$ cat src/rtl/operand_stage.sv
// operand_stage: registered decode->execute operand stage.
// Selects srca/srcb from regfile/PC/immediate/constants, resolves RAW hazards
// over NUM_FWD bypass channels (index 0 = youngest), stalls on load-use and
// holds the result in a one-entry valid/ready register.
module operand_stage #(
  parameter int XLEN    = 64,
  parameter int NUM_FWD = 2,
  parameter int RA_W    = 5,
  parameter int CNT_W   = 32
) (
  input  logic                    clk,
  input  logic                    reset,
  input  logic                    in_valid,
  output logic                    in_ready,
  input  logic [XLEN-1:0]         in_pc,
  input  logic [1:0]              in_asel,
  input  logic [1:0]              in_bsel,
  input  logic [RA_W-1:0]         in_rs1,
  input  logic [RA_W-1:0]         in_rs2,
  input  logic [XLEN-1:0]         in_rd1,
  input  logic [XLEN-1:0]         in_rd2,
  input  logic [XLEN-1:0]         in_imm,
  input  logic [NUM_FWD-1:0]      fwd_valid,
  input  logic [NUM_FWD-1:0]      fwd_pending,
  input  logic [NUM_FWD*RA_W-1:0] fwd_rd,
  input  logic [NUM_FWD*XLEN-1:0] fwd_data,
  input  logic                    flush,
  output logic                    out_valid,
  input  logic                    out_ready,
  output logic [XLEN-1:0]         out_pc,
  output logic [XLEN-1:0]         out_srca,
  output logic [XLEN-1:0]         out_srcb,
  output logic [XLEN-1:0]         out_rs2val,
  output logic [CNT_W-1:0]        stall_cnt
);

  typedef enum logic {EMPTY = 1'b0, FULL = 1'b1} state_t;

  state_t          state_reg, state_next;
  logic [XLEN-1:0] rs1_val, rs2_val;
  logic            rs1_pend, rs2_pend;
  logic [XLEN-1:0] srca_sel, srcb_sel;
  logic            hazard;
  logic            accept;

  // Bypass: scan oldest to youngest so the lowest matching channel wins; x0 is hardwired to zero.
  always_comb begin
    rs1_val  = in_rd1;
    rs2_val  = in_rd2;
    rs1_pend = 1'b0;
    rs2_pend = 1'b0;
    for (int k = NUM_FWD - 1; k >= 0; k--) begin
      if (fwd_valid[k] && (fwd_rd[k*RA_W +: RA_W] == in_rs1)) begin
        rs1_val  = fwd_data[k*XLEN +: XLEN];
        rs1_pend = fwd_pending[k];
      end
      if (fwd_valid[k] && (fwd_rd[k*RA_W +: RA_W] == in_rs2)) begin
        rs2_val  = fwd_data[k*XLEN +: XLEN];
        rs2_pend = fwd_pending[k];
      end
    end
    if (in_rs1 == '0) begin
      rs1_val  = '0;
      rs1_pend = 1'b0;
    end
    if (in_rs2 == '0) begin
      rs2_val  = '0;
      rs2_pend = 1'b0;
    end
  end

  // Operand muxes driven by the explicit select codes.
  always_comb begin
    srca_sel = '0;
    srcb_sel = '0;
    case (in_asel)
      2'b00:   srca_sel = rs1_val;
      2'b01:   srca_sel = in_pc;
      2'b10:   srca_sel = in_imm;
      default: srca_sel = '0;
    endcase
    case (in_bsel)
      2'b00:   srcb_sel = rs2_val;
      2'b01:   srcb_sel = in_imm;
      2'b10:   srcb_sel = XLEN'(4);
      default: srcb_sel = '0;
    endcase
  end

  // rs2 is always treated as in use (store data / branch compare), so it stalls regardless of bsel.
  assign hazard    = in_valid & (((in_asel == 2'b00) & rs1_pend) | rs2_pend);
  assign out_valid = (state_reg == FULL);
  assign in_ready  = reset & ~hazard & ~flush & (~out_valid | out_ready);
  assign accept    = in_valid & in_ready;

  // State register for the one-entry buffer.
  always_ff @(posedge clk or negedge reset) begin
    if (!reset) state_reg <= EMPTY;
    else        state_reg <= state_next;
  end

  // Next-state: flush wins, then accept fills, then a consume with no accept drains.
  always_comb begin
    state_next = state_reg;
    if (flush)                      state_next = EMPTY;
    else if (accept)                state_next = FULL;
    else if (out_valid & out_ready) state_next = EMPTY;
  end

  // Payload registers load only on accept, so a held entry stays bit-exact.
  always_ff @(posedge clk or negedge reset) begin
    if (!reset) begin
      out_pc     <= '0;
      out_srca   <= '0;
      out_srcb   <= '0;
      out_rs2val <= '0;
    end else if (accept) begin
      out_pc     <= in_pc;
      out_srca   <= srca_sel;
      out_srcb   <= srcb_sel;
      out_rs2val <= rs2_val;
    end
  end

  // Load-use stall counter; wraps naturally at full scale.
  always_ff @(posedge clk or negedge reset) begin
    if (!reset)              stall_cnt <= '0;
    else if (hazard & ~flush) stall_cnt <= stall_cnt + CNT_W'(1);
  end

endmodule

$ cat config.mk
export PLATFORM = ihp-sg13g2
export DESIGN_NAME = operand_stage
export DESIGN_NICKNAME = d
export VERILOG_FILES = /design/src/rtl/operand_stage.sv
export SDC_FILE = /design/constraint.sdc
export NUM_CORES = 1
export LEC_CHECK = 0
export BUFFER_PORTS_ARGS = -buffer_cell sg13g2_buf_2
export CORE_ASPECT_RATIO = 2
export CORE_MARGIN = 20
export CORE_UTILIZATION = 55
export DETAILED_ROUTE_END_ITERATION = 8
export HOLD_SLACK_MARGIN = 0.08
export PLACE_DENSITY = 0.88
export SETUP_SLACK_MARGIN = 0.2
export SLEW_MARGIN = 20
export SYNTH_ARGS = -nofsm -noshare
export SYNTH_HDL_FRONTEND = slang
export SYNTH_SLANG_ARGS = --single-unit
export TNS_END_PERCENT = 1
$ cat constraint.sdc
create_clock -name clk -period 3.25 [get_ports clk]
set_clock_uncertainty 0.2 [all_clocks]
set_input_delay 0 -clock clk [delete_from_list [all_inputs] [get_ports clk]]
set_output_delay 0 -clock clk [all_outputs]
set_load 0.01 [all_outputs]
Word-level counts from Yosys, hierarchy flattened. Index checks and enable logic that the tools add are counted.

Word-level logic and storage cells: 54. Output and inout port bits: 290. Bits in registers: 289. Bits of input ports: 417.

Bitwise operators: 13. Add/subtract/negate cells: 1. Reductions and logical operators: 9. Mux-type cells: 17. Eq/ne operators: 8.

Operators by type and width (count): $mux W64 (6); $pmux W64 S3 (2); $add A32 B1 Y32 const B (1); $eq A5 B5 Y1 (4); $logic_not A5 Y1 (2); $mux W1 (9); $and A1 B1 Y1 (8); $eq A2 B1 Y1 const B (2); $eq A2 B2 Y1 const B (2); $logic_and A1 B1 Y1 (4); $logic_not A2 Y1 (2); $not A1 Y1 (3); $reduce_bool A3 Y1 (1); $or A1 B1 Y1 (2).

Longest topological paths before layout. Gate-level depths: netlist (run 1).

Depth after elaboration: 15. Gate-level depth with buffers: 12. Gate-level depth less buffers: 7.

Least setup slack after synthesis (run 1). Ideal clock, no wire load.

Kind: register -> register. Start point: register stall_cnt[2]. End point: register stall_cnt[21]. Data required time: 2927 ps. Path slack: 1417 ps. Buffers on the path: 5. Library setup time: 123 ps. Cell stages (with the launch flop): 13. Arrival time: 1510 ps. Period minus slack after synthesis: 1833 ps. Cell sequence: dfrbpq_1 -> buf_8 -> nand4_1 -> buf_4 -> or4_1 -> buf_8 -> or3_1 -> nor3_1 -> a22oi_1 -> buf_4 -> buf_16 -> nand3b_1 -> xnor2_1.

Longest elaborated chain between the ends: 1.

RTL lines: from (decl) (line 34) `output logic [CNT_W-1:0] stall_cnt`; from (signal assigned) (line 128) `else if (hazard & ~flush) stall_cnt <= stall_cnt + CNT_W'(1);`; $add A32 B1 Y32 (line 128).

No other way between the ends. A chain may end at the register's enable or synchronous reset.

Final worst setup path (run 1).
Start point: input in_rs1[3]. End point: register out_srcb[52].

Longest elaborated chain between the ends: 13. Elaborated cells between the ends (all ways): 16. Classes of those cells: eq/ne: 2; mux: 3; bitwise: 8; reduce/logical: 3.

RTL lines: from (decl) (line 18) `input logic [RA_W-1:0] in_rs1,`; $eq A5 B5 Y1 (line 53) `if (fwd_valid[k] && (fwd_rd[k*RA_W +: RA_W] == in_rs1)) begin`; $logic_and A1 B1 Y1 (line 53); $mux W1 (2 in a row) (line 53); $mux W1 * (line 62) `if (in_rs1 == '0) begin`; $and A1 B1 Y1 * (line 91) `assign hazard = in_valid & (((in_asel == 2'b00) & rs1_pend) | rs2_pend);`; $or A1 B1 Y1 * (line 91); $and A1 B1 Y1 * (line 91); $not A1 Y1 * (line 93) `assign in_ready = reset & ~hazard & ~flush & (~out_valid | out_ready);`; $and A1 B1 Y1 * (3 in a row) (line 93); $and A1 B1 Y1 * (line 94) `assign accept = in_valid & in_ready;`; to (signal assigned) (line 120) `out_srcb <= srcb_sel;`; to (decl) (line 32) `output logic [XLEN-1:0] out_srcb,`.

Mark *: on every way between the ends. The rest lies on a longest branch, timed or not.

==> impl_metrics.tcl, run 1 <==
set metrics [dict create \
    rsz0062_at_grt "false" \
    area_growth_pct 58.3 \
    die_w_um 205 \
    setup_tns_ps 0 \
    cp_slowest_cell "dlygate4sd3_1" \
    cts-root-buf "buf_16" \
    avgViaCountPerCell 7.91 \
    cts_buffers 46 \
    period_needed_ps 3120 \
    dp_hpwl_um 80200 \
    worstPathMaxFanout 8 \
    clk_pin_slew_worst_paths_ps 30 \
    synth_area_leaders "dfrbpq_1 (47%), mux2_1 (19%), nand3_1 (6.0%), a221oi_1 (3.1%), nand4_1 (2.5%)" \
    drt_first_pass_iters 5 \
    yosys.area.top_type "dfrbpq_1" \
    cts_tree "done" \
    drt_iter0_drc 3359 \
    critPathMaxStageDelay_ps 440 \
    setup_viol 0 \
    wl_um 154000 \
    track_usage_pct 23.6 \
    diodes 0 \
    cp.buffers_inverters 7 \
    busiest_layer "Metal2" \
    slew_headroom_pct 74.6 \
    outcome "finished clean" \
    rows 86 \
    synth_nets 2040 \
    cts_resized 0 \
    nFillCells 1166 \
    drive_gt1_share_pct 25.8 \
    hold_path.class "reg2reg" \
    post_drt_wl_per_cell_um 51.1 \
    cts.sinks 289 \
    total_power_mw 12.0 \
    grt_max_degree 9 \
    clockBufferDepth 3 \
    yosys_most_used_dff "dfrbpq_1" \
    synth.top_cell.area_share_pct 47.2 \
    p_per_area_nw_per_um2 253 \
    drtAntennaViolNets 0 \
    holdWs_ps 99.3 \
    gp_congestion 0.707 \
    clock.fmax_ghz 0.320 \
    final_cell_mix "buf_2 (716), dlygate4sd3_1 (528), mux2_1 (322)" \
    htree_levels 3 \
    antenna_found_initial 0 \
    placedCellCount 2427 \
    insertion_delay_ps 270 \
    ios 707 \
    overflow 0 \
    placed_cell_area_um2 36500 \
    dr_total_vias 23800 \
    synth-seq-cells 289 \
    multi_input_area_um2 13700 \
    use_metal4_pct 8.04 \
    synth-seq-area-share_pct 47.2 \
    cpMostUsedCell "buf_2" \
    coreArea_um2 53500 \
    crit_family "buffers and inverters" \
    tightest_slew_ps 637 \
    final_cells 3008 \
    grt_use_metal2_pct 56.1 \
    critical_path.cell_chain "buf_2 -> xor2_1 -> nor4_1 -> and3_1 -> mux2_1 -> a221oi_1 -> buf_2 -> buf_1 -> buf_2 -> buf_1 -> nand3_1 -> dlygate4sd3_1 -> nand3_1 -> dlygate4sd3_1" \
    grt_pass1_vias 21300 \
    p_leak_nw 999 \
    port_buffers 706 \
    arrival_ps 3080 \
    dieArea_um2 75900 \
    required_ps 3200 \
    syn-cell-area_um2 30000 \
    die_h_um 370 \
    crit_type "in2reg" \
    start_util_pct 56.0 \
    r2r_slack_ps 370 \
    final_common_cell "buf_2" \
    yosysWarnings 1 \
    start_kind "primary input" \
    use_metal3_pct 33.4 \
    nets 3422 \
    irDropWorstVdd_v 0.00320 \
    final.period_utilization_pct 96.1 \
    worstSetupEndpointType "flip-flop" \
    hold_viol 0 \
    seq_area_um2 14200 \
    grt_pass1_wl_um 196000 \
    tap_cells 0 \
    synth_cells 1623 \
    final_cell_area_um2 47400 \
    route.detailed.drc 0 \
    slew_violations 0 \
    cap_violations 0 \
    drv_fanout 0 \
    synth_cell_type_count 30 \
    syn_avg_cell_area_um2 18.5 \
]
[routing by layer]
metal / wire length, um / up-vias
Metal5: 2130 / -
Metal1: - / 8805
Metal3: 60300 / 3393
Metal2: 60100 / 11300
Metal4: 31200 / 281
[final timing paths]
| kind | endpoint | start | cells past startpoint |
|---|---|---|---|
| worst max-delay path | out_srcb[52]$_DFFE_PN0P_ | in_rs1[3] | 14 |
| worst min-delay path | stall_cnt[17]$_DFFE_PN0P_ | stall_cnt[17]$_DFFE_PN0P_ | 1 |
| worst max register to register | out_srcb[49]$_DFFE_PN0P_ | out_valid$_DFFE_PN0P_ | 10 |
| worst min register to register | stall_cnt[17]$_DFFE_PN0P_ | stall_cnt[17]$_DFFE_PN0P_ | 1 |
| max in group asynchronous | out_srca[54]$_DFFE_PN0P_ | reset | 8 |
| min in group asynchronous | out_srcb[29]$_DFFE_PN0P_ | reset | 3 |
[metrics by stage]
stage                     setup WS (ps)  util (%)
after CTS                           234      87.6
after global routing                114      88.6
after detailed placement            450      68.2
final                               126      88.6
after global placement              518      68.2
after floorplan                    1420         -
[power by group]
group	switching (mW)	internal, mW
sequential	0.350	5.57
combinational	1.30	1.28
clock	1.24	2.24
total	2.90	9.09
[worst reg2reg max path, delay by kind of cell (launching register included)]
kind / cells / stage delay [ps]
buf+inv: 5 / 1440
flops: 1 / 210
simple gates: 5 / 920
[cell usage after synthesis, drive strengths merged (2+ instances only)]
master / number
mux2: 322
dfrbpq: 289
nand3: 198
buf: 151
nor2: 79
inv: 74
nand2b: 71
nand4: 68
o21ai: 66
a21oi: 65
a221oi: 65
and2: 64
xnor2: 30
xor2: 22
nor3: 17
nand2: 12
nor4: 9
nor2b: 7
a22oi: 4
nand3b: 4
and3: 2
or3: 2
[cells by family (layout without fill, tap and decap cells)]
logic type / Yosys count / count (layout) / share of synthesized area [%]
simple gates: 535 / 535 / 16.5
mux: 322 / 322 / 19.5
flops: 289 / 289 / 47.2
buf+inv: 225 / 1610 / 7.02
compound gates: 200 / 200 / 7.26
xor+xnor: 52 / 52 / 2.52
[area by class of cell]
type / count / share of cell area (%)
timing repair buffer: 1485 / 35.6
sequential: 289 / 29.8
multi-input combinational: 1109 / 28.9
clock buffer: 50 / 4.78
inverter: 74 / 0.849
clock inverter: 1 / 0.0115
[repair_timing]
item | in CTS | in global routing
setup endpoints to repair | 0 | 49
hold buffers | 497 | 31
endpoints found under the hold margin | 266 | 20
setup buffers | 0 | 2
[sequential cells by signal, summed over array words and instances (netlist names)]
register / flops
out_srca: 64
out_pc: 64
out_rs2val: 64
stall_cnt: 32
out_valid: 1
out_srcb: 64
Power figures use the tool's default switching activity.
==> run 2: changes to the inputs <==
- CORE_UTILIZATION: 55 -> 25
- PLACE_DENSITY: 0.88 -> unset
==> run 2 against run 1 <==
Clock power is 2% lower. Wire length fell by 18%. Via count decreased by 17%. Worst setup slack improved by 160 ps. Cell count grew 3.3%. Die area up 99%. Worst hold slack worse by 26 ps. First-iteration DRC count shrank 52%. Sequential share of layout area is 0.96 points lower. Sequential power is 2% lower. Critical endpoint is now out_srca[24]$_DFFE_PN0P_. Highest routed layer unchanged.
==> impl_metrics.tcl, run 2 (same netlist as run 1, synthesis figures left out) <==
set metrics [dict create \
    final.period_utilization_pct 91.2 \
    crit_type "in2reg" \
    cap_violations 0 \
    pre_cts_ws_ps 633 \
    arrival_ps 2910 \
    final_cell_mix "buf_2 (720), dlygate4sd3_1 (619), mux2_1 (322)" \
    setup_tns_ps 0 \
    diodes 0 \
    dr_total_vias 19700 \
    start_kind "primary input" \
    route.detailed.drc 0 \
    cts.sinks 289 \
    irDropWorstVdd_v 0.00354 \
    setup_viol 0 \
    tightest_slew_ps 837 \
    post_drt_wl_per_cell_um 40.7 \
    period_needed_ps 2970 \
    cts_buffers 46 \
    wl_um 126000 \
    gp_congestion 0.642 \
    area_growth_pct 63.5 \
    drtAntennaViolNets 0 \
    p_leak_nw 4840 \
    track_usage_pct 9.74 \
    drt_iter0_drc 1627 \
    outcome "finished clean" \
    clk_pin_slew_worst_paths_ps 30 \
    overflow 0 \
    clock.fmax_ghz 0.337 \
    seq_area_um2 14200 \
    tap_cells 0 \
    grt_pass1_wl_um 161000 \
    start_util_pct 25.4 \
    multi_input_area_um2 13700 \
    final_common_cell "buf_2" \
    dieArea_um2 151000 \
    worstSetupEndpointType "flip-flop" \
    htree_levels 3 \
    hold_viol 0 \
    antenna_found_initial 0 \
    slew_violations 0 \
    clockBufferDepth 3 \
    avgViaCountPerCell 6.35 \
    dp_hpwl_um 89000 \
    required_ps 3190 \
    insertion_delay_ps 270 \
    r2r_slack_ps 670 \
    setup_ws_ps 285 \
    drt_first_pass_iters 7 \
    grt_pass1_vias 18500 \
    cts_tree "done" \
    rows 128 \
    nFillCells 6757 \
    slew_headroom_pct 66.6 \
    drive_gt1_share_pct 25.2 \
    cts-root-buf "buf_16" \
    grt_max_degree 9 \
    p_per_area_nw_per_um2 239 \
    drv_fanout 0 \
    nets 3522 \
    die_h_um 530 \
    port_buffers 706 \
    ios 707 \
    cts_resized 0 \
    coreArea_um2 118000 \
    rsz0062_at_grt "false" \
    hold_path.class "reg2reg" \
    die_w_um 285 \
    worstPathMaxFanout 8 \
]
run 2: changes by cell type in the layout (fill, tap and decap cells not counted), sizes merged:
cell	change
buf	+9
dlygate4sd3	+91
run 2: area by class of cell:
cell class,instances,share of cell area [%]
clock buffers,50,4.63
clock inverters,1,0.0111
inverters,74,0.822
multi-input cells,1109,28.0
flip-flops and latches,289,28.9
repair buffers,1585,37.7
run 2: layer usage:
metal	GRT usage (%)	vias to the layer above	wire [um]
Metal3	16.8	1151	60400
Metal1	-	9006	-
Metal4	0.544	6	8800
Metal5	0	-	24
Metal2	22.2	9569	57300
run 2: path summary, 6_finish.rpt:
| check | startpoint | cells past startpoint | endpoint |
|---|---|---|---|
| worst min-delay path | stall_cnt[31]$_DFFE_PN0P_ | 1 | stall_cnt[31]$_DFFE_PN0P_ |
| worst max-delay path | in_rs1[4] | 13 | out_srca[24]$_DFFE_PN0P_ |
| min in group asynchronous | reset | 3 | out_rs2val[43]$_DFFE_PN0P_ |
| worst max register to register | out_valid$_DFFE_PN0P_ | 11 | out_srcb[34]$_DFFE_PN0P_ |
| worst min register to register | stall_cnt[31]$_DFFE_PN0P_ | 1 | stall_cnt[31]$_DFFE_PN0P_ |
| max in group asynchronous | reset | 8 | out_rs2val[57]$_DFFE_PN0P_ |
run 2: worst max-delay path, cell delays in order:
cell and delay (ps):
buf_2 80, xnor2_1 100, nand3_1 130, nor2_1 480, buf_4 300, buf_1 280, buf_1 170, mux2_1 200
mux2_1 140, dlygate4sd3_1 390, a221oi_1 120, dlygate4sd3_1 420, a21oi_1 90
run 2: per-stage QoR:
step                      total power [mW]  utilization, %  hold slack (ps)  cells  cell area (um2)
after floorplan                       6.52               -             -161   1623            30000
after global placement                7.63            31.0            -33.5   2438            36600
after detailed placement              7.65            31.0            -26.6   2438            36600
after CTS                             11.5            39.8             -113   2988            47100
after global routing                  12.1            41.5             81.7   3108            49000
final                                 11.7            41.5             73.5   3108            49000
run 2: power by group:
part           switching [mW]  internal, mW
sequential              0.252          5.57
clock                    1.17          2.24
combinational            1.10          1.36
total                    2.52          9.16
run 2: what timing repair did:
item / in CTS / in global routing
hold endpoints to repair: 284 / 80
endpoints found under the setup margin: 0 / 0
hold buffers: 499 / 120
setup buffers: 0 / 0
==> run 3: changes to the inputs <==
- CORE_ASPECT_RATIO: 2 -> 1.25
==> run 3 against run 2 <==
First-iteration DRC count is 7.3% lower. Register-to-register slack worse by 70 ps. Cell count shrank 0.97%. Clock power about the same. Wire length is 0.52% lower. Worst setup slack worse by 5.3 ps. Critical endpoint is now out_srca[7]$_DFFE_PN0P_. Largest power group unchanged.
==> impl_metrics.tcl, run 3 (same netlist as run 1, synthesis figures left out) <==
set metrics [dict create \
    cp_slowest_cell "dlygate4sd3_1" \
    diodes 0 \
    final_common_cell "buf_2" \
    final_cells 3078 \
    drive_gt1_share_pct 25.2 \
    port_buffers 706 \
    placedCellCount 2433 \
    p_per_area_nw_per_um2 241 \
    clk_pin_slew_worst_paths_ps 30 \
    final_cell_area_um2 48500 \
    area_growth_pct 62.0 \
    setup_tns_ps 0 \
    setup_viol 0 \
    critPathMaxStageDelay_ps 420 \
    ios 707 \
    grt_pass1_vias 18900 \
    setup_ws_ps 279 \
    clockBufferDepth 3 \
    slew_headroom_pct 70.7 \
    drt_first_pass_iters 5 \
    start_util_pct 25.4 \
    grt_pass1_wl_um 163000 \
    insertion_delay_ps 280 \
    hold_viol 0 \
    drtAntennaViolNets 0 \
    route.detailed.drc 0 \
    dieArea_um2 149000 \
    cts-root-buf "buf_16" \
    avgViaCountPerCell 6.33 \
    grt_max_degree 9 \
    pre_cts_ws_ps 739 \
    slew_violations 0 \
    htree_levels 3 \
    critical_path.cell_chain "buf_2 -> xnor2_1 -> nand3_1 -> nor2_1 -> buf_1 -> buf_1 -> buf_1 -> mux2_1 -> mux2_1 -> dlygate4sd3_1 -> a221oi_1 -> dlygate4sd3_1 -> a21oi_1" \
    antenna_found_initial 0 \
    worstPathMaxFanout 8 \
    crit_type "in2reg" \
    coreArea_um2 118000 \
    arrival_ps 2920 \
    cpMostUsedCell "buf_1" \
    tap_cells 0 \
    wl_metal2_um 54200 \
    cap_violations 0 \
    track_usage_pct 9.87 \
    placed_cell_area_um2 36600 \
    hold_path.class "in2reg" \
    clock.fmax_ghz 0.337 \
    multi_input_area_um2 13700 \
    final_cell_mix "buf_2 (714), dlygate4sd3_1 (594), mux2_1 (322)" \
    post-cts-setup-buffer-count 0 \
    overflow 0 \
    dp_hpwl_um 87700 \
    period_needed_ps 2970 \
    drt_iter0_drc 1509 \
    rows 101 \
    cts.sinks 289 \
    gp_congestion 0.684 \
    wl_um 126000 \
    cts_tree "done" \
    tightest_slew_ps 733 \
    cts_buffers 46 \
    start_kind "primary input" \
    rsz0062_at_grt "false" \
    worstSetupEndpointType "flip-flop" \
    seq_area_um2 14200 \
    post_drt_wl_per_cell_um 40.9 \
    dr.max_layer_used "Metal5" \
    wl_metal4_um 8480 \
    required_ps 3200 \
    final.period_utilization_pct 91.4 \
    nets 3492 \
    die_h_um 427 \
    outcome "finished clean" \
    nFillCells 6749 \
    irDropWorstVdd_v 0.00497 \
    p_leak_nw 4860 \
    drv_fanout 0 \
    wl_metal3_um 62600 \
    die_w_um 350 \
    dr_total_vias 19500 \
]
run 3: worst paths after layout:
| path | start | to | slack, ps | cells past startpoint |
|---|---|---|---|---|
| max | in_rs1[2] | out_srca[7]$_DFFE_PN0P_ | 280 | 13 |
| min | in_rd2[36] | out_rs2val[36]$_DFFE_PN0P_ | 60 | 5 |
| max reg2reg | out_valid$_DFFE_PN0P_ | out_srcb[1]$_DFFE_PN0P_ | 600 | 11 |
| min reg2reg | stall_cnt[26]$_DFFE_PN0P_ | stall_cnt[26]$_DFFE_PN0P_ | 90 | 1 |
| max in group asynchronous | reset | out_srca[28]$_DFFE_PN0P_ | 1070 | 9 |
| min in group asynchronous | reset | out_srcb[53]$_DFFE_PN0P_ | 380 | 3 |
run 3: power breakdown:
part,internal (mW),total [mW],switching (mW)
Sequential,5.57,5.82,0.255
Combinational,1.35,2.45,1.10
Clock,2.24,3.41,1.17
run 3: final cells by class:
cell class / instances / share of cell area, %
inverters: 74 / 0.830
clock inverters: 1 / 0.0112
repair buffers: 1555 / 37.1
flip-flops and latches: 289 / 29.2
multi-input cells: 1109 / 28.2
clock buffers: 50 / 4.67
run 3: through the flow:
step / utilization [%] / hold slack (ps) / power [mW]
2_1_floorplan: - / -161 / 6.52
3_3_place_gp: 31.0 / -26.4 / 7.60
3_5_place_dp: 31.0 / -7.02 / 7.61
4_1_cts: 39.8 / -99.4 / 11.5
5_1_grt: 41.1 / 77.8 / 12.0
6_report: 41.1 / 64.6 / 11.7
run 3: metal layers:
metal   global-route usage, %  up-vias
Metal2                   20.8     9392
Metal4                  0.637       43
Metal1                      -     8936
Metal5                  0.164        -
Metal3                   18.1     1098
run 3: timing repair:
action,4_1_cts,5_1_grt
endpoints found under the hold margin,270,55
resized for setup,0,1
endpoints found under the setup margin,0,2
hold buffers,499,95
run 3: worst max-delay path: cells and delay by family:
| kind | cells | cell delay (ps) |
|---|---|---|
| AOI/OAI and AO/OA | 2 | 220 |
| xor gates and xnor gates | 1 | 130 |
| buffers and inverters | 6 | 1880 |
| muxes | 2 | 370 |
| and+or+nand+nor | 2 | 310 |
